$ cat config.mk
export PLATFORM = ihp-sg13g2
export DESIGN_NAME = pdata_mac
export DESIGN_NICKNAME = d
export VERILOG_FILES = /design/src/rtl/pdata_pkg.sv /design/src/rtl/pdata_seq_mul.sv /design/src/rtl/pdata_mac.sv
export SDC_FILE = /design/constraint.sdc
export NUM_CORES = 1
export LEC_CHECK = 0
export BUFFER_PORTS_ARGS = -buffer_cell sg13g2_buf_2
export CORE_ASPECT_RATIO = 0.8
export CORE_MARGIN = 22
export CORE_UTILIZATION = 60
export DETAILED_ROUTE_END_ITERATION = 10
export PLACE_DENSITY = 0.77
export REMOVE_ABC_BUFFERS = 1
export SYNTH_ARGS = -nofsm -noshare
export SYNTH_HDL_FRONTEND = slang
export SYNTH_HIERARCHICAL = 1
export SYNTH_SLANG_ARGS = --single-unit
$ cat constraint.sdc
create_clock -name clk -period 9.65 [get_ports clk]
set_input_delay 1.93 -clock clk [delete_from_list [all_inputs] [get_ports clk]]
set_output_delay 1.93 -clock clk [all_outputs]
set_load 0.02 [all_outputs]
$ cat src/rtl/pdata_pkg.sv
// Shared opcodes and FSM states for the pdata_mac serial multiply-accumulate cell.
package pdata_pkg;

    localparam logic [2:0] OUT_DATA1 = 3'd0;
    localparam logic [2:0] OUT_DATA2 = 3'd1;
    localparam logic [2:0] OUT_RES   = 3'd2;
    localparam logic [2:0] LOAD      = 3'd3;
    localparam logic [2:0] LOAD_RES  = 3'd4;
    localparam logic [2:0] MUL       = 3'd5;
    localparam logic [2:0] MUL_ADD   = 3'd6;
    localparam logic [2:0] NO_OP     = 3'd7;

    typedef enum logic [1:0] {
        IDLE = 2'd0,
        MULT = 2'd1,
        WB   = 2'd2
    } state_e;

endpackage

$ cat src/rtl/pdata_seq_mul.sv
// Radix-2 shift-add multiplier: SIZE iterations, the first on the start edge.
// Signed operands are multiplied as magnitudes and the product is negated on the way out.
module pdata_seq_mul
    import pdata_pkg::*;
#(
    parameter int SIZE = 32
) (
    input  logic              clk,
    input  logic              nRst,
    input  logic              start,
    input  logic [SIZE-1:0]   a,
    input  logic [SIZE-1:0]   b,
    input  logic              signed_mode,
    output logic [2*SIZE-1:0] product,
    output logic              valid
);

    localparam int CW = $clog2(SIZE);

    logic [SIZE-1:0]   a_mag, b_mag;
    logic [2*SIZE-1:0] mcand_q, mcand_d;
    logic [2*SIZE-1:0] prod_q, prod_d;
    logic [SIZE-1:0]   mplier_q, mplier_d;
    logic [CW-1:0]     cnt_q, cnt_d;
    logic              neg_q, neg_d;
    logic              run_q, run_d;
    logic              valid_q, valid_d;

    always_comb begin
        a_mag    = (signed_mode && a[SIZE-1]) ? -a : a;
        b_mag    = (signed_mode && b[SIZE-1]) ? -b : b;
        mcand_d  = mcand_q;
        prod_d   = prod_q;
        mplier_d = mplier_q;
        cnt_d    = cnt_q;
        neg_d    = neg_q;
        run_d    = run_q;
        valid_d  = 1'b0;
        if (start) begin
            mcand_d  = {{SIZE{1'b0}}, a_mag} << 1;
            prod_d   = b_mag[0] ? {{SIZE{1'b0}}, a_mag} : '0;
            mplier_d = b_mag >> 1;
            neg_d    = signed_mode & (a[SIZE-1] ^ b[SIZE-1]);
            cnt_d    = CW'(SIZE - 1);
            run_d    = 1'b1;
        end else if (run_q) begin
            if (mplier_q[0]) begin
                prod_d = prod_q + mcand_q;
            end
            mcand_d  = mcand_q << 1;
            mplier_d = mplier_q >> 1;
            cnt_d    = cnt_q - 1'b1;
            if (cnt_q == CW'(1)) begin
                run_d   = 1'b0;
                valid_d = 1'b1;
            end
        end
    end

    always_ff @(posedge clk or negedge nRst) begin
        if (!nRst) begin
            mcand_q  <= '0;
            prod_q   <= '0;
            mplier_q <= '0;
            cnt_q    <= '0;
            neg_q    <= 1'b0;
            run_q    <= 1'b0;
            valid_q  <= 1'b0;
        end else begin
            mcand_q  <= mcand_d;
            prod_q   <= prod_d;
            mplier_q <= mplier_d;
            cnt_q    <= cnt_d;
            neg_q    <= neg_d;
            run_q    <= run_d;
            valid_q  <= valid_d;
        end
    end

    assign product = neg_q ? -prod_q : prod_q;
    assign valid   = valid_q;

endmodule

$ cat src/rtl/pdata_mac.sv
// Serial-loaded multiply-accumulate cell with busy/done handshake and sticky overflow.
// Define PDATA_MAC_SAT_EN to saturate the accumulator on MUL_ADD overflow instead of wrapping.
module pdata_mac
    import pdata_pkg::*;
#(
    parameter int SIZE   = 32,
    parameter int ACC_W  = 4 * SIZE,
    parameter int SIGNED = 0
) (
    input  logic       clk,
    input  logic       nRst,
    input  logic       rx,
    input  logic [2:0] opcode,
    output logic       tx,
    output logic       tx_en,
    output logic       busy,
    output logic       done,
    output logic       ovf
);

    localparam logic SIGNED_MODE = (SIGNED != 0);

    state_e            state_q, state_d;
    logic [SIZE-1:0]   data_1_q, data_1_d;
    logic [SIZE-1:0]   data_2_q, data_2_d;
    logic [ACC_W-1:0]  acc_q, acc_d;
    logic              ovf_q, ovf_d;
    logic              mac_q, mac_d;
    logic              busy_q, busy_d;
    logic              done_q, done_d;

    logic              start;
    logic [2*SIZE-1:0] mul_product;
    logic              mul_valid;
    logic [ACC_W-1:0]  p_ext;
    logic [ACC_W:0]    sum;
    logic              add_ovf;
    logic [ACC_W-1:0]  mac_result;
    logic              tx_bit;

    assign start = (state_q == IDLE) && ((opcode == MUL) || (opcode == MUL_ADD));

    pdata_seq_mul #(.SIZE(SIZE)) u_mul (
        .clk         (clk),
        .nRst        (nRst),
        .start       (start),
        .a           (data_1_q),
        .b           (data_2_q),
        .signed_mode (SIGNED_MODE),
        .product     (mul_product),
        .valid       (mul_valid)
    );

    always_comb begin
        p_ext = {ACC_W{SIGNED_MODE & mul_product[2*SIZE-1]}};
        p_ext[2*SIZE-1:0] = mul_product;
        sum = {1'b0, acc_q} + {1'b0, p_ext};
        if (SIGNED_MODE) begin
            add_ovf = (acc_q[ACC_W-1] == p_ext[ACC_W-1]) && (sum[ACC_W-1] != acc_q[ACC_W-1]);
        end else begin
            add_ovf = sum[ACC_W];
        end
`ifdef PDATA_MAC_SAT_EN
        mac_result = sum[ACC_W-1:0];
        if (add_ovf) begin
            if (!SIGNED_MODE) begin
                mac_result = '1;
            end else if (acc_q[ACC_W-1]) begin
                mac_result = {1'b1, {(ACC_W-1){1'b0}}};
            end else begin
                mac_result = {1'b0, {(ACC_W-1){1'b1}}};
            end
        end
`else
        mac_result = sum[ACC_W-1:0];
`endif
    end

    // Gated by nRst so the line is released while the cell is held in reset.
    always_comb begin
        tx_en  = 1'b0;
        tx_bit = 1'b0;
        if (nRst && state_q == IDLE) begin
            case (opcode)
                OUT_DATA1: begin tx_en = 1'b1; tx_bit = data_1_q[0]; end
                OUT_DATA2: begin tx_en = 1'b1; tx_bit = data_2_q[0]; end
                OUT_RES:   begin tx_en = 1'b1; tx_bit = acc_q[0];    end
                default:   ;
            endcase
        end
    end

    assign tx = tx_bit;

    always_comb begin
        state_d  = state_q;
        data_1_d = data_1_q;
        data_2_d = data_2_q;
        acc_d    = acc_q;
        ovf_d    = ovf_q;
        mac_d    = mac_q;
        busy_d   = busy_q;
        done_d   = 1'b0;
        case (state_q)
            IDLE: begin
                case (opcode)
                    OUT_DATA1: data_1_d = {rx, data_1_q[SIZE-1:1]};
                    OUT_DATA2: data_2_d = {rx, data_2_q[SIZE-1:1]};
                    OUT_RES:   acc_d    = {1'b0, acc_q[ACC_W-1:1]};
                    LOAD: begin
                        data_1_d = {data_1_q[SIZE-2:0], rx};
                        data_2_d = {data_2_q[SIZE-2:0], data_1_q[SIZE-1]};
                    end
                    LOAD_RES: begin
                        acc_d = {acc_q[ACC_W-2:0], rx};
                        ovf_d = 1'b0;
                    end
                    MUL, MUL_ADD: begin
                        state_d = MULT;
                        mac_d   = (opcode == MUL_ADD);
                        busy_d  = 1'b1;
                    end
                    default: ;
                endcase
            end
            MULT: begin
                if (mul_valid) begin
                    state_d = WB;
                    done_d  = 1'b1;
                end
            end
            WB: begin
                state_d = IDLE;
                busy_d  = 1'b0;
                acc_d   = mac_q ? mac_result : p_ext;
                if (mac_q && add_ovf) begin
                    ovf_d = 1'b1;
                end
            end
            default: state_d = IDLE;
        endcase
    end

    always_ff @(posedge clk or negedge nRst) begin
        if (!nRst) begin
            state_q  <= IDLE;
            data_1_q <= '0;
            data_2_q <= '0;
            acc_q    <= '0;
            ovf_q    <= 1'b0;
            mac_q    <= 1'b0;
            busy_q   <= 1'b0;
            done_q   <= 1'b0;
        end else begin
            state_q  <= state_d;
            data_1_q <= data_1_d;
            data_2_q <= data_2_d;
            acc_q    <= acc_d;
            ovf_q    <= ovf_d;
            mac_q    <= mac_d;
            busy_q   <= busy_d;
            done_q   <= done_d;
        end
    end

    assign busy = busy_q;
    assign done = done_q;
    assign ovf  = ovf_q;

endmodule

### Word level (Yosys, flattened, before mapping)

Index checks and enable logic that the tools add are counted.

* $add $sub $neg: 3
* equality and inequality tests: 14
* multiplexer cells: 35
* reduce and logical (&&, ||, !) cells: 21

Operators by type and width (number)
* 128-bit case mux with 2 select lines: 2
* 64-bit two-way mux: 5
* 128-bit by 64-bit adder with 129-bit output: 1
* 128-bit two-way mux: 1
* 32-bit case mux with 2 select lines: 2
* 32-bit two-way mux: 3
* 64-bit adder: 1
* 1-bit two-way mux: 14
* 2-bit AND reduction: 7
* 5-bit two-way mux: 2
* 2-bit nonzero test: 5
* 3-bit == test, second input constant: 3
* 3-bit by 2-bit == test with 1-bit output, second input constant: 2
* 2-bit by 1-bit != test with 1-bit output, second input constant: 3
* 5-bit by 1-bit == test with 1-bit output, second input constant: 1
* 5-bit by 1-bit subtractor with 5-bit output, second input constant: 1
* 2-bit two-way mux: 2
* 1-bit case mux with 2 select lines: 2
* 2-bit case mux with 2 select lines: 1
* 3-bit by 1-bit == test with 1-bit output, second input constant: 1
* 1-bit logical AND: 3
* 3-bit logical NOT: 1
* 3-bit by 1-bit != test with 1-bit output, second input constant: 1
* 1-bit case mux with 3 select lines: 1
* 8 further kinds: 8

* register bits: 365
* input port bits: 6
* output and inout bits: 5

### Longest topological paths before layout

Gate-level depths: netlist of run 1.

* depth after elaboration: 5
* gate-level depth with buffers: 44
* mapped depth without buffers: 30

### Hierarchy

Netlist of run 1, hierarchy kept.

Modules (own cells, without submodules)
* pdata_mac: instances 1, cells each 2559, area an instance 31497.2 µm², seq. area each 9699.8 µm²
* pdata_seq_mul: instances 1, cells each 1898, area an instance 25413.5 µm², seq. area each 8132.1 µm²

### Worst setup path after synthesis of run 1

OpenSTA, ideal clock, no wires.

* path type: flip-flop to flip-flop
* from: register u_mul.prod_q[1]
* to: register acc_q[123]
* library setup time: 0.128 ns
* arrival: 4.914 ns
* required time: 9.522 ns
* path slack: 4.608 ns
* cell stages (with the launch flop): 43
* buffers on the path: 13
* cell sequence: dfrbpq_1 -> buf_8 -> nor4_2 -> nand3_1 -> buf_4 -> or4_1 -> buf_4 -> nor3_2 -> nand4_1 -> or3_1 -> buf_4 -> or4_1 -> or2_1 -> buf_2 -> or3_1 -> buf_4 -> nor4_2 -> nand2b_2 -> [... 7 more ...] -> or2_1 -> and4_1 -> buf_1 -> and2_1 -> and2_1 -> nand2_1 -> or2_1 -> buf_1 -> nor4_1 -> a21o_2 -> buf_8 -> a21o_2 -> a221oi_1 -> buf_4 -> nor4_2 -> nand4_1 -> xor2_1 -> o21ai_1

* word-level cells in the longest chain between the ends: 3

Ends and longest elaborated chain
* start: declaration: line pdata_seq_mul.sv:22 `logic [2*SIZE-1:0] prod_q, prod_d;`
* start signal: assignment: line pdata_seq_mul.sv:71 `prod_q <= prod_d;`
* 128-bit by 64-bit adder with 129-bit output: line pdata_mac.sv:57 `sum = {1'b0, acc_q} + {1'b0, p_ext};`
* 128-bit two-way mux: line pdata_mac.sv:135 `acc_d = mac_q ? mac_result : p_ext;`
* 128-bit case mux with 2 select lines: line pdata_mac.sv:104 `case (state_q)`
* end signal: assignment: line pdata_mac.sv:149 `acc_q <= '0;`
* end signal: assignment: line pdata_mac.sv:158 `acc_q <= acc_d;`
* end: declaration: line pdata_mac.sv:26 `logic [ACC_W-1:0] acc_q, acc_d;`

No other way between the ends.
A chain may end at the register's enable or synchronous reset.

### Worst setup path in the final report of run 1

* from: register u_mul.prod_q[0]
* to: register acc_q[81]

The elaborated chain is that of the path after synthesis.

==> reports/qor.yml, run 1 <==
global_route:
  grt_max_degree: 17
  gr-total-overflow: 0
  grtUsageTotal_pct: 11.2
  grt_pass1_vias: 27962
  grt_pass1_wl_um: 175000
  antenna_found_initial: 1
floorplanning:
  io_pins: 11
  die_y_um: 319
  taps: 0
  rows: 72
  start_util_pct: 60.8
  coreArea_um2: 93700
  dieArea_um2: 124000
  die_x_um: 388
logic_synthesis:
  synth_seq_cells: 364
  synth_cell_types: 41
  syn_inst: 4457
  synth_area_um2: 56900
  avgSynthCellArea_um2: 12.8
  ys.warnings.count: 4
  yosysSeqAreaShare_pct: 31.3
placed_design:
  dp_hpwl_um: 83100
  globalplace.congestion: 0.479
  io_buffer_count: 10
  dpl.cell_count: 4255
cells_and_area:
  nNetsFinal: 4318
  drive_above_1_share_pct: 2.30
  area_growth_pct: 0.976
  antenna_cells: 0
  utilization_pct: 61.4
  fillers: 5047
  fin_cells: 4313
timing:
  fin_skew_ns: 0.0105
  period_minus_slack_ns: 6.15
  setup_violations: 0
  fmax_ghz: 0.163
  fin_crit_sh_pct: 63.7
  setup_tns_ns: 0
  grt_setup_unrepaired: "false"
  slew_viol_final: 0
  max_slew_margin_pct: 74.9
  whs_ns: 0.297
  fanout_violations: 0
  worstMarginPinSlew_ns: 0.629
  hold_violations: 0
min_path:
  min_from: "u_mul/valid$_DFF_PN0_"
  hold_path_end: "state_q[1]$_DFFE_PN0P_"
  hold_path.class: "flop to flop"
  hold_path_depth: 2
routing:
  wl_um: 109000
  via_per_inst: 6.64
  num_vias: 28649
  drc_errors: 0
  drtPass1Iterations: 5
  drt_iter0_drc: 1755
  wl_per_cell_um: 25.2
  ant_nets: 0
setup_path:
  path_buf_inv: 3
  r2r_end: "acc_q[81]$_DFFE_PN0P_"
  cp-end-kind: "flop"
  startpoint: "u_mul/prod_q[0]$_DFFE_PN0P_"
  crit_arrival_ns: 6.29
  startpoint_type: "flop"
  r2r_start: "u_mul/prod_q[0]$_DFFE_PN0P_"
  criticalPathCategory: "flop to flop"
  r2r_slack_ns: 3.50
  worstRegToRegCells: 32
  cp_slowest_cell: "or4_1"
  path_max_fanout: 7
  critical-path-max-stage-delay_ns: 0.30
  worstPathRequired_ns: 9.79
  crit_family: "simple AND/OR/NAND/NOR gates"
clocking:
  ctsRootBufferMaster: "buf_16"
  cts_tree: "built"
  clkSinkCount: 364
  clock_latency_ns: 0.29
  clkTransAtPathRegs_ns: 0.03
  ctsResizeCount: 0
  cts.htree.levels: 3
  cts_setup_buffers: 0
  clockBufferDepth: 3
  postCtsHoldBufs: 0
  numCtsBuffers: 55
power:
  peakVddDrop_uv: 4610
  pwr-share-seq_pct: 40.3
  power.density_nw_per_um2: 136
  p_comb_share_pct: 42.7
  cellLeakagePower_uw: 2.53
  power.switching_uw: 2870
  sw_frac_of_total_pct: 36.8
  cell_internal_pwr_uw: 4930
  p_clk_share_pct: 17.0
run_status:
  outcome: "completed"
job:
  drv_cap: 0
==> stage by stage <==
stage	power (uW)	setup slack [ns]	cell area (um2)
finish	7800	3.50	57500
global route	8250	3.00	57500
CTS	7730	3.58	57500
detailed placement	6390	3.66	54900
global placement	6310	3.84	54900
floorplan	5620	2.55	51900
==> power by group through the flow <==
| stage | combinational [uW] | sequential [uW] | clock, uW |
|---|---|---|---|
| finish | 3330 | 3140 | 1330 |
| global route | 3660 | 3200 | 1390 |
| CTS | 3260 | 3140 | 1330 |
| detailed placement | 3240 | 3150 | 0 |
| global placement | 3170 | 3140 | 0 |
| floorplan | 2450 | 3170 | 0 |
==> sequential cells by signal, indices dropped and copies added, names as in the netlist <==
signal	count
data_2_q	32
u_mul/neg_q	1
acc_q	128
state_q	2
u_mul/mplier_q	31
u_mul/mcand_q	63
data_1_q	32
busy	1
ovf	1
done	1
u_mul/run_q	1
mac_q	1
u_mul/valid	1
u_mul/cnt_q	5
u_mul/prod_q	64
==> metal layers <==
| layer | share of wire (%) | up-vias | GRT usage (%) | routed length, um |
|---|---|---|---|---|
| Metal1 | - | 14750 | - | - |
| Metal2 | 48 | 13143 | 25.2 | 51900 |
| Metal3 | 48 | 744 | 19.9 | 52800 |
| Metal4 | 3.7 | 12 | 0.0677 | 4080 |
| Metal5 | 0.10 | - | 0 | 112 |
==> kinds of logic after synthesis <==
family	Yosys count	synth area share, %
compound gates	1079	18.4
xor+xnor	449	11.5
buf+inv	754	10.2
flops	364	31.3
mux	78	2.49
other cells	1	0.0128
simple gates	1732	26.2
==> worst max path at each step <==
stage / cells past startpoint / slack (ns) / end
finish: 32 / 3.50 / acc_q[81]$_DFFE_PN0P_
global route: 31 / 3.00 / acc_q[81]$_DFFE_PN0P_
CTS: 32 / 3.58 / acc_q[81]$_DFFE_PN0P_
detailed placement: 32 / 3.66 / acc_q[81]$_DFFE_PN0P_
global placement: 32 / 3.84 / acc_q[79]$_DFFE_PN0P_
floorplan: 9 / 2.55 / u_mul/prod_q[31]$_DFFE_PN0P_
==> synthesized netlist by cell type <==
library cell / number / share of area, %
a21oi_1: 372 / 5.9
dfrbpq_1: 364 / 31
buf_16: 3 / 0.24
nor3_2: 10 / 0.29
nor4_1: 46 / 0.88
nor3_1: 121 / 1.9
xor2_1: 142 / 3.6
nor2b_1: 91 / 1.5
and2_1: 87 / 1.4
tielo: 1 / 0.013
or3_2: 1 / 0.026
or2_2: 1 / 0.019
buf_4: 30 / 0.77
nand2b_2: 1 / 0.026
or4_1: 14 / 0.36
a21o_1: 54 / 1.2
nand3b_1: 25 / 0.56
nor2_1: 315 / 4.0
and3_2: 1 / 0.022
buf_2: 36 / 0.57
a21o_2: 2 / 0.051
a22oi_1: 88 / 1.7
a221oi_1: 55 / 1.4
nand3_1: 100 / 1.6
and4_1: 13 / 0.33
or2_1: 78 / 1.2
nand4_1: 49 / 0.94
a21oi_2: 1 / 0.026
mux2_1: 77 / 2.5
nand2_1: 617 / 7.9
buf_1: 522 / 6.7
buf_8: 12 / 0.50
nand2b_1: 87 / 1.4
and3_1: 27 / 0.60
nor4_2: 11 / 0.42
o21ai_1: 507 / 8.1
mux2_2: 1 / 0.035
nand2_2: 2 / 0.038
or3_1: 35 / 0.78
inv_1: 151 / 1.4
xnor2_1: 307 / 7.8
==> tightest hold or removal path: stages, from the launching register on <==
cell and delay (ns):
dfrbpq_1 0.17, inv_1 0.06, nor3_1 0.04
==> layout by cell type (no fill, tap or decap), types with 35 or more instances in the layout <==
cell and count:
or2_1 78, nand4_1 49, nor2_1 315, nor3_1 121, o21ai_1 507, nand2b_1 87, nand3_1 100, buf_1 391
xor2_1 142, mux2_1 77, nor2b_1 91, and2_1 87, xnor2_1 307, nand2_1 617, a21oi_1 372, dfrbpq_1 364
a221oi_1 55, or3_1 35, a22oi_1 88, nor4_1 46, a21o_1 54, inv_1 151, buf_16 57
==> final cells by class <==
| cell class | instances | area (um2) | area share (%) |
|---|---|---|---|
| clock buffer | 57 | 2590 | 4.50 |
| clock inverter | 1 | 10.9 | 0.0189 |
| inverter | 151 | 822 | 1.43 |
| multi-input combinational | 3338 | 33300 | 57.9 |
| sequential | 364 | 17800 | 31.0 |
| tie | 1 | 7.26 | 0.0126 |
| timing repair buffer | 401 | 2930 | 5.10 |
No activity file was read; power rests on OpenSTA's default activity.
==> inputs of run 2 (changes only) <==
--- a/config.mk
+++ b/config.mk
@@ -8,9 +8,9 @@
 export BUFFER_PORTS_ARGS = -buffer_cell sg13g2_buf_2
 export CORE_ASPECT_RATIO = 0.8
 export CORE_MARGIN = 22
-export CORE_UTILIZATION = 60
+export CORE_UTILIZATION = 59
 export DETAILED_ROUTE_END_ITERATION = 10
-export PLACE_DENSITY = 0.77
+export PLACE_DENSITY = 0.79
 export REMOVE_ABC_BUFFERS = 1
 export SYNTH_ARGS = -nofsm -noshare
 export SYNTH_HDL_FRONTEND = slang
==> constraint.sdc (replaced) <==
create_clock -name clk -period 5.6 [get_ports clk]
set_input_delay 1.12 -clock clk [delete_from_list [all_inputs] [get_ports clk]]
set_output_delay 1.12 -clock clk [all_outputs]
set_load 0.02 [all_outputs]
==> run 2 against run 1 <==
  * Clock-buffer cell count did not move
  * Clock skew rose by 0.0024 ns
  * Utilization fell by 0.81 points
  * Worst hold slack improved by 0.0030 ns
  * Die area rose by 1.5%
  * First-iteration DRC count fell by 12%
  * Total power rose by 75%
  * Register-to-register slack got worse by 3.3 ns
  * Highest routed layer unchanged
==> reports/qor.yml, run 2 (same netlist as run 1, synthesis figures left out) <==
timing:
  setup_violations: 0  # unchanged
  fin_skew_ns: 0.0129  # was 0.0105 ns
  fmax_ghz: 0.184  # was 0.163 GHz
  period_minus_slack_ns: 5.44  # was 6.15 ns
  worstMarginPinSlew_ns: 0.772  # was 0.629 ns
  max_slew_margin_pct: 69.2  # was 74.9%
  fanout_violations: 0  # unchanged
  hold_violations: 0  # unchanged
  setup_tns_ns: 0  # unchanged
  fin_crit_sh_pct: 97.1  # was 63.7%
  slew_viol_final: 0  # unchanged
  fin_ws_ns: 0.162  # was 3.50 ns
global_route:
  antenna_found_initial: 0  # was 1
  grt_max_degree: 17  # unchanged
  gr-total-overflow: 0  # unchanged
  grtUsageTotal_pct: 11.0  # was 11.2%
  grt_pass1_wl_um: 174000  # was 175,000 um
  grt_pass1_vias: 27992  # was 27,962
floorplanning:
  dieArea_um2: 126000  # was 124,000 um2
  rows: 73  # was 72
  die_y_um: 322  # was 319 um
  die_x_um: 391  # was 388 um
  io_pins: 11  # unchanged
  coreArea_um2: 95800  # was 93,700 um2
  start_util_pct: 59.4  # was 60.8%
  taps: 0  # unchanged
cells_and_area:
  reg.largest.list: "acc_q: 128 flops, u_mul/prod_q: 64 flops, u_mul/mcand_q: 63 flops"  # unchanged
  antenna_cells: 0  # unchanged
  mostFrequentLayoutCells: "nand2_1, o21ai_1, buf_1"  # unchanged
  regMostFlops: "acc_q"  # unchanged
  utilization_pct: 60.5  # was 61.4%
  drive_above_1_share_pct: 2.56  # was 2.30%
  largest_register_ffs: 128  # unchanged
  area_growth_pct: 1.86  # was 0.976%
  fillers: 5161  # was 5,047
  layout_commonest_cell: "nand2_1"  # unchanged
  nNetsFinal: 4379  # was 4,318
setup_path:
  startpoint: "u_mul/prod_q[9]$_DFFE_PN0P_"  # was u_mul/prod_q[0]$_DFFE_PN0P_
  path_buf_inv: 27  # was 3
  path_common_cell: "buf_1"
  r2r_start: "u_mul/prod_q[9]$_DFFE_PN0P_"  # was u_mul/prod_q[0]$_DFFE_PN0P_
  cp-end-kind: "flop"  # unchanged
  startpoint_type: "flop"  # unchanged
  path_max_fanout: 8  # was 7
  critical-path-max-stage-delay_ns: 0.26  # was 0.30 ns
  crit_family: "buffers and inverters"  # was simple AND/OR/NAND/NOR gates
  crit_arrival_ns: 5.59  # was 6.29 ns
  criticalPathCategory: "flop to flop"  # unchanged
  cp_slowest_cell: "dfrbpq_1"  # was or4_1
  worstPathRequired_ns: 5.75  # was 9.79 ns
clocking:
  clkSinkCount: 364  # unchanged
  postCtsHoldBufs: 0  # unchanged
  clkTransAtPathRegs_ns: 0.02  # was 0.03 ns
  numCtsBuffers: 55  # unchanged
  cts.htree.levels: 3  # unchanged
  cts_tree: "built"  # unchanged
  clock_latency_ns: 0.29  # about the same
  ctsRootBufferMaster: "buf_16"  # unchanged
  clockBufferDepth: 3  # unchanged
min_path:
  min_from: "busy$_DFFE_PN0P_"  # was u_mul/valid$_DFF_PN0_
  hold_path.class: "flop to flop"  # unchanged
placed_design:
  io_buffer_count: 10  # unchanged
  dp_hpwl_um: 83000  # was 83,100 um
  globalplace.congestion: 0.469  # was 0.479
  dp_slack_ns: 0.124  # was 3.66 ns
routing:
  drtPass1Iterations: 5  # unchanged
  wl_per_cell_um: 25.0  # was 25.2 um
  num_vias: 28871  # was 28,649
  via_per_inst: 6.60  # was 6.64
  ant_nets: 0  # unchanged
  wl_um: 109000  # about the same
  drc_errors: 0  # unchanged
  drt_iter0_drc: 1541  # was 1,755
job:
  drv_cap: 0  # unchanged
power:
  power.density_nw_per_um2: 235  # was 136 nW/um2
  peakVddDrop_uv: 6670  # was 4610 uV
  cellLeakagePower_uw: 2.64  # was 2.53 uW
run_status:
  outcome: "completed"  # unchanged
run 2: cell count changes in the layout (fill, tap and decap cells not counted), moves of 2 or more:
cell   before  now
or3_2       1    3
buf_2      10   12
buf_4       0    4
or3_1      35   33
buf_1     391  445
run 2: worst reg2reg max path, delay by kind of cell, from the launching register on:
| kind | cells | stage delay (ns) |
|---|---|---|
| AND/OR/NAND/NOR | 8 | 1.35 |
| buffers and inverters | 27 | 2.17 |
| AO/OA/AOI/OAI | 8 | 1.21 |
| flip-flops | 1 | 0.26 |
| XOR/XNOR | 2 | 0.30 |
run 2: routing by layer:
layer / routed length, um / vias up / global-route usage, % / share of wire, %
Metal5: 194 / - / 0.0161 / 0.18
Metal4: 4000 / 19 / 0.132 / 3.7
Metal3: 52500 / 743 / 19.4 / 48
Metal2: 52500 / 13238 / 24.8 / 48
Metal1: - / 14871 / - / -
run 2: worst paths after layout:
check,end,slack [ns],depth (start not counted)
min in group asynchronous,acc_q[121]$_DFFE_PN0P_,1.33,2
min,busy$_DFFE_PN0P_,0.30,2
max,acc_q[87]$_DFFE_PN0P_,0.16,45
min reg2reg,busy$_DFFE_PN0P_,0.30,2
max in group asynchronous,u_mul/prod_q[51]$_DFFE_PN0P_,2.68,8
max reg2reg,acc_q[87]$_DFFE_PN0P_,0.16,45
run 2: repair_timing:
action                     4_1_cts  5_1_grt
setup buffers                    2       49
pin swaps                        1       16
hold endpoints to repair         0        0
setup endpoints to repair        1       67
gates resized for setup          0        9
run 2: area by class of cell:
class                      count  area (um2)  area share [%]
clock buffer                  57        2590            4.46
tie                            1        7.26          0.0125
clock inverter                 1        10.9          0.0188
timing repair buffer         462        3420            5.90
multi-input combinational   3338       33300            57.4
inverter                     151         822            1.42
sequential                   364       17800            30.8
run 2: power breakdown:
part | total (uW) | internal (uW) | switching, uW
clock | 2290 | 1480 | 804
combinational | 5940 | 2450 | 3490
sequential | 5410 | 4670 | 742
run 2: through the flow:
stage	power (uW)	hold WS [ns]	instances	instance area [um2]
2_1_floorplan	9680	0.265	3854	51900
3_3_place_gp	10900	0.285	4265	54900
3_5_place_dp	11000	0.287	4265	54900
4_1_cts	13400	0.305	4325	57600
5_1_grt	14400	0.328	4374	58000
6_report	13600	0.300	4374	58000
==> inputs of run 3 (changes only) <==
--- a/config.mk
+++ b/config.mk
@@ -5,13 +5,13 @@
 export SDC_FILE = /design/constraint.sdc
 export NUM_CORES = 1
 export LEC_CHECK = 0
+export ABC_AREA = 1
 export BUFFER_PORTS_ARGS = -buffer_cell sg13g2_buf_2
 export CORE_ASPECT_RATIO = 0.8
 export CORE_MARGIN = 22
 export CORE_UTILIZATION = 59
 export DETAILED_ROUTE_END_ITERATION = 10
-export PLACE_DENSITY = 0.79
-export REMOVE_ABC_BUFFERS = 1
+export PLACE_DENSITY = 0.8
 export SYNTH_ARGS = -nofsm -noshare
 export SYNTH_HDL_FRONTEND = slang
 export SYNTH_HIERARCHICAL = 1
==> run 3 against run 2 <==
  * The flow now finishes with violations (setup timing)
  * Die area shrank 5.8%
  * Synthesized area shrank 6.6%
  * Worst hold slack lost 0.00079 ns
  * Maximum frequency shrank 3.6%
  * Flip-flop and latch count is the same
  * Largest cell class unchanged
  * Largest power group is now registers
==> reports/qor.yml, run 3 <==
floorplanning:
  die_x_um: 380  # was 391 um
  die_y_um: 313  # was 322 um
  coreArea_um2: 88800  # was 95,800 um2
  start_util_pct: 59.9  # was 59.4%
  rows: 70  # was 73
  taps: 0  # unchanged
  dieArea_um2: 119000  # was 126,000 um2
  io_pins: 11  # unchanged
clocking:
  clock_latency_ns: 0.29  # about the same
  postCtsHoldBufs: 0  # unchanged
  numCtsBuffers: 55  # unchanged
  clkSinkCount: 364  # unchanged
  clkTransAtPathRegs_ns: 0.03  # was 0.02 ns
  ctsRootBufferMaster: "buf_16"  # unchanged
  clockBufferDepth: 3  # unchanged
  cts.htree.levels: 3  # unchanged
  cts_tree: "built"  # unchanged
setup_path:
  path_max_fanout: 5  # was 8
  criticalPathCategory: "flop to flop"  # unchanged
  path_common_cell: "buf_1"  # unchanged
  crit_arrival_ns: 5.80  # was 5.59 ns
  critical-path-max-stage-delay_ns: 0.20  # was 0.26 ns
  worstPathRequired_ns: 5.76  # was 5.75 ns
  startpoint_type: "flop"  # unchanged
  cp_slowest_cell: "dfrbpq_2"  # was dfrbpq_1
  path_buf_inv: 22  # was 27
  r2r_slack_ns: -0.04  # was 0.16 ns
  crit_family: "simple AND/OR/NAND/NOR gates"  # was buffers and inverters
  cp-end-kind: "flop"  # unchanged
power:
  p_clk_share_pct: 39.7  # was 16.8%
  power.switching_uw: 930  # was 5030 uW
  sw_frac_of_total_pct: 16.1  # was 36.9%
  peakVddDrop_uv: 3390  # was 6670 uV
  cell_internal_pwr_uw: 4840  # was 8610 uW
  pwr-share-seq_pct: 57.8  # was 39.7%
  total_power_uw: 5770  # was 13,600 uW
  cellLeakagePower_uw: 2.27  # was 2.64 uW
  power.density_nw_per_um2: 101  # was 235 nW/um2
  p_comb_share_pct: 2.6  # was 43.6%
logic_synthesis:
  synth_seq_cells: 364  # unchanged
  synth_compound_area_share_pct: 22.8  # was 18.4%
  synth_top_area_share_pct: 33.5  # was 31.3%
  ys.warnings.count: 4  # unchanged
  ys.flop_type: "dfrbpq_1"  # unchanged
  muxShareOfSynthArea_pct: 0.137  # was 2.49%
  yosysTopAreaCell: "dfrbpq_1"  # unchanged
  synth_area_leaders: "dfrbpq_1, nand2_1, a21oi_1"  # was dfrbpq_1, o21ai_1, nand2_1
  synth-simple-area-share_pct: 28.6  # was 26.2%
  yosysSeqAreaShare_pct: 33.5  # was 31.3%
  synth_cell_types: 37  # was 41
  syn_inst: 4576  # was 4,457
  synth_most_common_cell: "nand2_1"  # unchanged
  avgSynthCellArea_um2: 11.6  # was 12.8 um2
  synth_area_um2: 53200  # was 56,900 um2
  netlist_top_cells_count: "nand2_1, inv_1, a21oi_1"  # was nand2_1, buf_1, o21ai_1
  synth_xor_xnor_area_share_pct: 3.63  # was 11.5%
  synth_comb_area_leader: "simple AND/OR/NAND/NOR gates"  # unchanged
routing:
  drt_iter0_drc: 1742  # was 1,541
  metal3_length_um: 49600  # was 52,500 um
  drtPass1Iterations: 5  # unchanged
  num_vias: 30365  # was 28,871
  via_per_inst: 6.37  # was 6.60
  ant_nets: 0  # unchanged
  wl_metal2_um: 52300  # was 52,500 um
  wl_um: 107000  # was 109,000 um
  drc_errors: 0  # unchanged
  wl_metal4_um: 5440  # was 4000 um
  wl_per_cell_um: 22.5  # was 25.0 um
cells_and_area:
  drive_above_1_share_pct: 5.93  # was 2.56%
  nNetsFinal: 4775  # was 4,379
  antenna_cells: 0  # unchanged
  fillers: 4833  # was 5,161
  area_growth_pct: 7.05  # was 1.86%
  mostFrequentLayoutCells: "nand2_1, inv_1, a21oi_1"  # was nand2_1, o21ai_1, buf_1
  layout_commonest_cell: "nand2_1"  # unchanged
  reg.largest.list: "acc_q: 128 flops, u_mul/prod_q: 64 flops, u_mul/mcand_q: 63 flops"  # unchanged
  largest_register_ffs: 128  # unchanged
  regMostFlops: "acc_q"  # unchanged
placed_design:
  globalplace.congestion: 0.468  # was 0.469
  dp_hpwl_um: 82400  # was 83,000 um
  io_buffer_count: 10  # unchanged
timing:
  fin_skew_ns: 0.00895  # was 0.0129 ns
  fin_crit_sh_pct: 101  # was 97.1%
  max_slew_margin_pct: 77.2  # was 69.2%
  grt_setup_unrepaired: "true"
  fanout_violations: 0  # unchanged
  fin_ws_ns: -0.0403  # was 0.162 ns
  period_minus_slack_ns: 5.64  # was 5.44 ns
  fmax_ghz: 0.177  # was 0.184 GHz
  setup_violations: 2  # was 0
  setup_tns_ns: -0.0679  # was 0 ns
  worstMarginPinSlew_ns: 0.570  # was 0.772 ns
  hold_violations: 0  # unchanged
  slew_viol_final: 0  # unchanged
run_status:
  violations: "setup timing"
  outcome: "complete, but fails checks"  # was completed
min_path:
  hold_path.class: "flop to flop"  # unchanged
global_route:
  grt_max_degree: 47  # was 17
  grt_pass1_vias: 28736  # was 27,992
  gr-total-overflow: 0  # unchanged
  grtUsageTotal_pct: 11.4  # was 11.0%
  grt_pass1_wl_um: 171000  # was 174,000 um
  antenna_found_initial: 0  # unchanged
job:
  drv_cap: 0  # unchanged
[run 3: routing by layer]
layer	vias up	track usage (%)	share of wire, %
Metal1	15625	-	-
Metal2	13758	26.4	49
Metal3	974	19.6	46
Metal4	8	0.0889	5.1
Metal5	-	0	0.045
[run 3: path summary, 6_finish.rpt]
check,startpoint,to,depth (start not counted)
min in group asynchronous,nRst,u_mul/mcand_q[58]$_DFFE_PN0P_,2
worst min register to register,u_mul/mplier_q[14]$_DFFE_PN0P_,u_mul/mplier_q[14]$_DFFE_PN0P_,2
worst max register to register,u_mul/prod_q[0]$_DFFE_PN0P_,acc_q[120]$_DFFE_PN0P_,61
max in group asynchronous,nRst,data_1_q[30]$_DFFE_PN0P_,10
worst min-delay path,u_mul/mplier_q[14]$_DFFE_PN0P_,u_mul/mplier_q[14]$_DFFE_PN0P_,2
worst max-delay path,u_mul/prod_q[0]$_DFFE_PN0P_,acc_q[120]$_DFFE_PN0P_,61
[run 3: what timing repair did]
| item | CTS | global route |
|---|---|---|
| gates resized for setup | 0 | 76 |
| setup buffers | 0 | 109 |
| endpoints found under the setup margin | 0 | 59 |
[run 3: kinds of logic (layout without fill, tap and decap cells)]
kind of cell,count (synthesis),after routing
mux,4,4
flops,364,364
compound gates,1275,1275
simple gates,1847,1847
buf+inv,952,1143
xor+xnor,133,133
other cells,1,4
[run 3: power groups by stage]
| stage | combinational [uW] | clock [uW] | sequential, uW |
|---|---|---|---|
| finish | 148 | 2290 | 3330 |
| floorplan | 82.5 | 0 | 3350 |
| detailed placement | 143 | 0 | 3360 |
| CTS | 144 | 2300 | 3330 |
| global route | 166 | 2400 | 3340 |
| global placement | 140 | 0 | 3360 |
[run 3: cell type report]
| cell class | count | area [um2] | area share (%) |
|---|---|---|---|
| Multi-Input combinational cell | 3259 | 29600 | 52.0 |
| Sequential cell | 364 | 17800 | 31.3 |
| Clock buffer | 57 | 2590 | 4.54 |
| Clock inverter | 1 | 10.9 | 0.0191 |
| Tie cell | 4 | 29.0 | 0.0510 |
| Timing Repair Buffer | 433 | 3270 | 5.74 |
| Inverter | 652 | 3620 | 6.36 |
[run 3: worst register-to-register path, delay by kind of cell (launching register included)]
| family | cells | stage delay [ns] |
|---|---|---|
| simple gates | 36 | 3.30 |
| buf+inv | 22 | 1.69 |
| compound gates | 2 | 0.21 |
| flops | 1 | 0.20 |
| xor+xnor | 1 | 0.15 |
[run 3: per-stage QoR]
stage	std cells	hold WS [ns]	instance area, um2	setup WS, ns	util [%]
after floorplan	4579	0.265	53200	1.02	-
after global placement	4603	0.289	53200	0.274	59.9
after detailed placement	4603	0.289	53200	0.0449	59.9
after CTS	4661	0.296	55800	0.000152	62.8
after global routing	4770	0.310	56900	-0.425	64.1
final	4770	0.299	56900	-0.0403	64.1
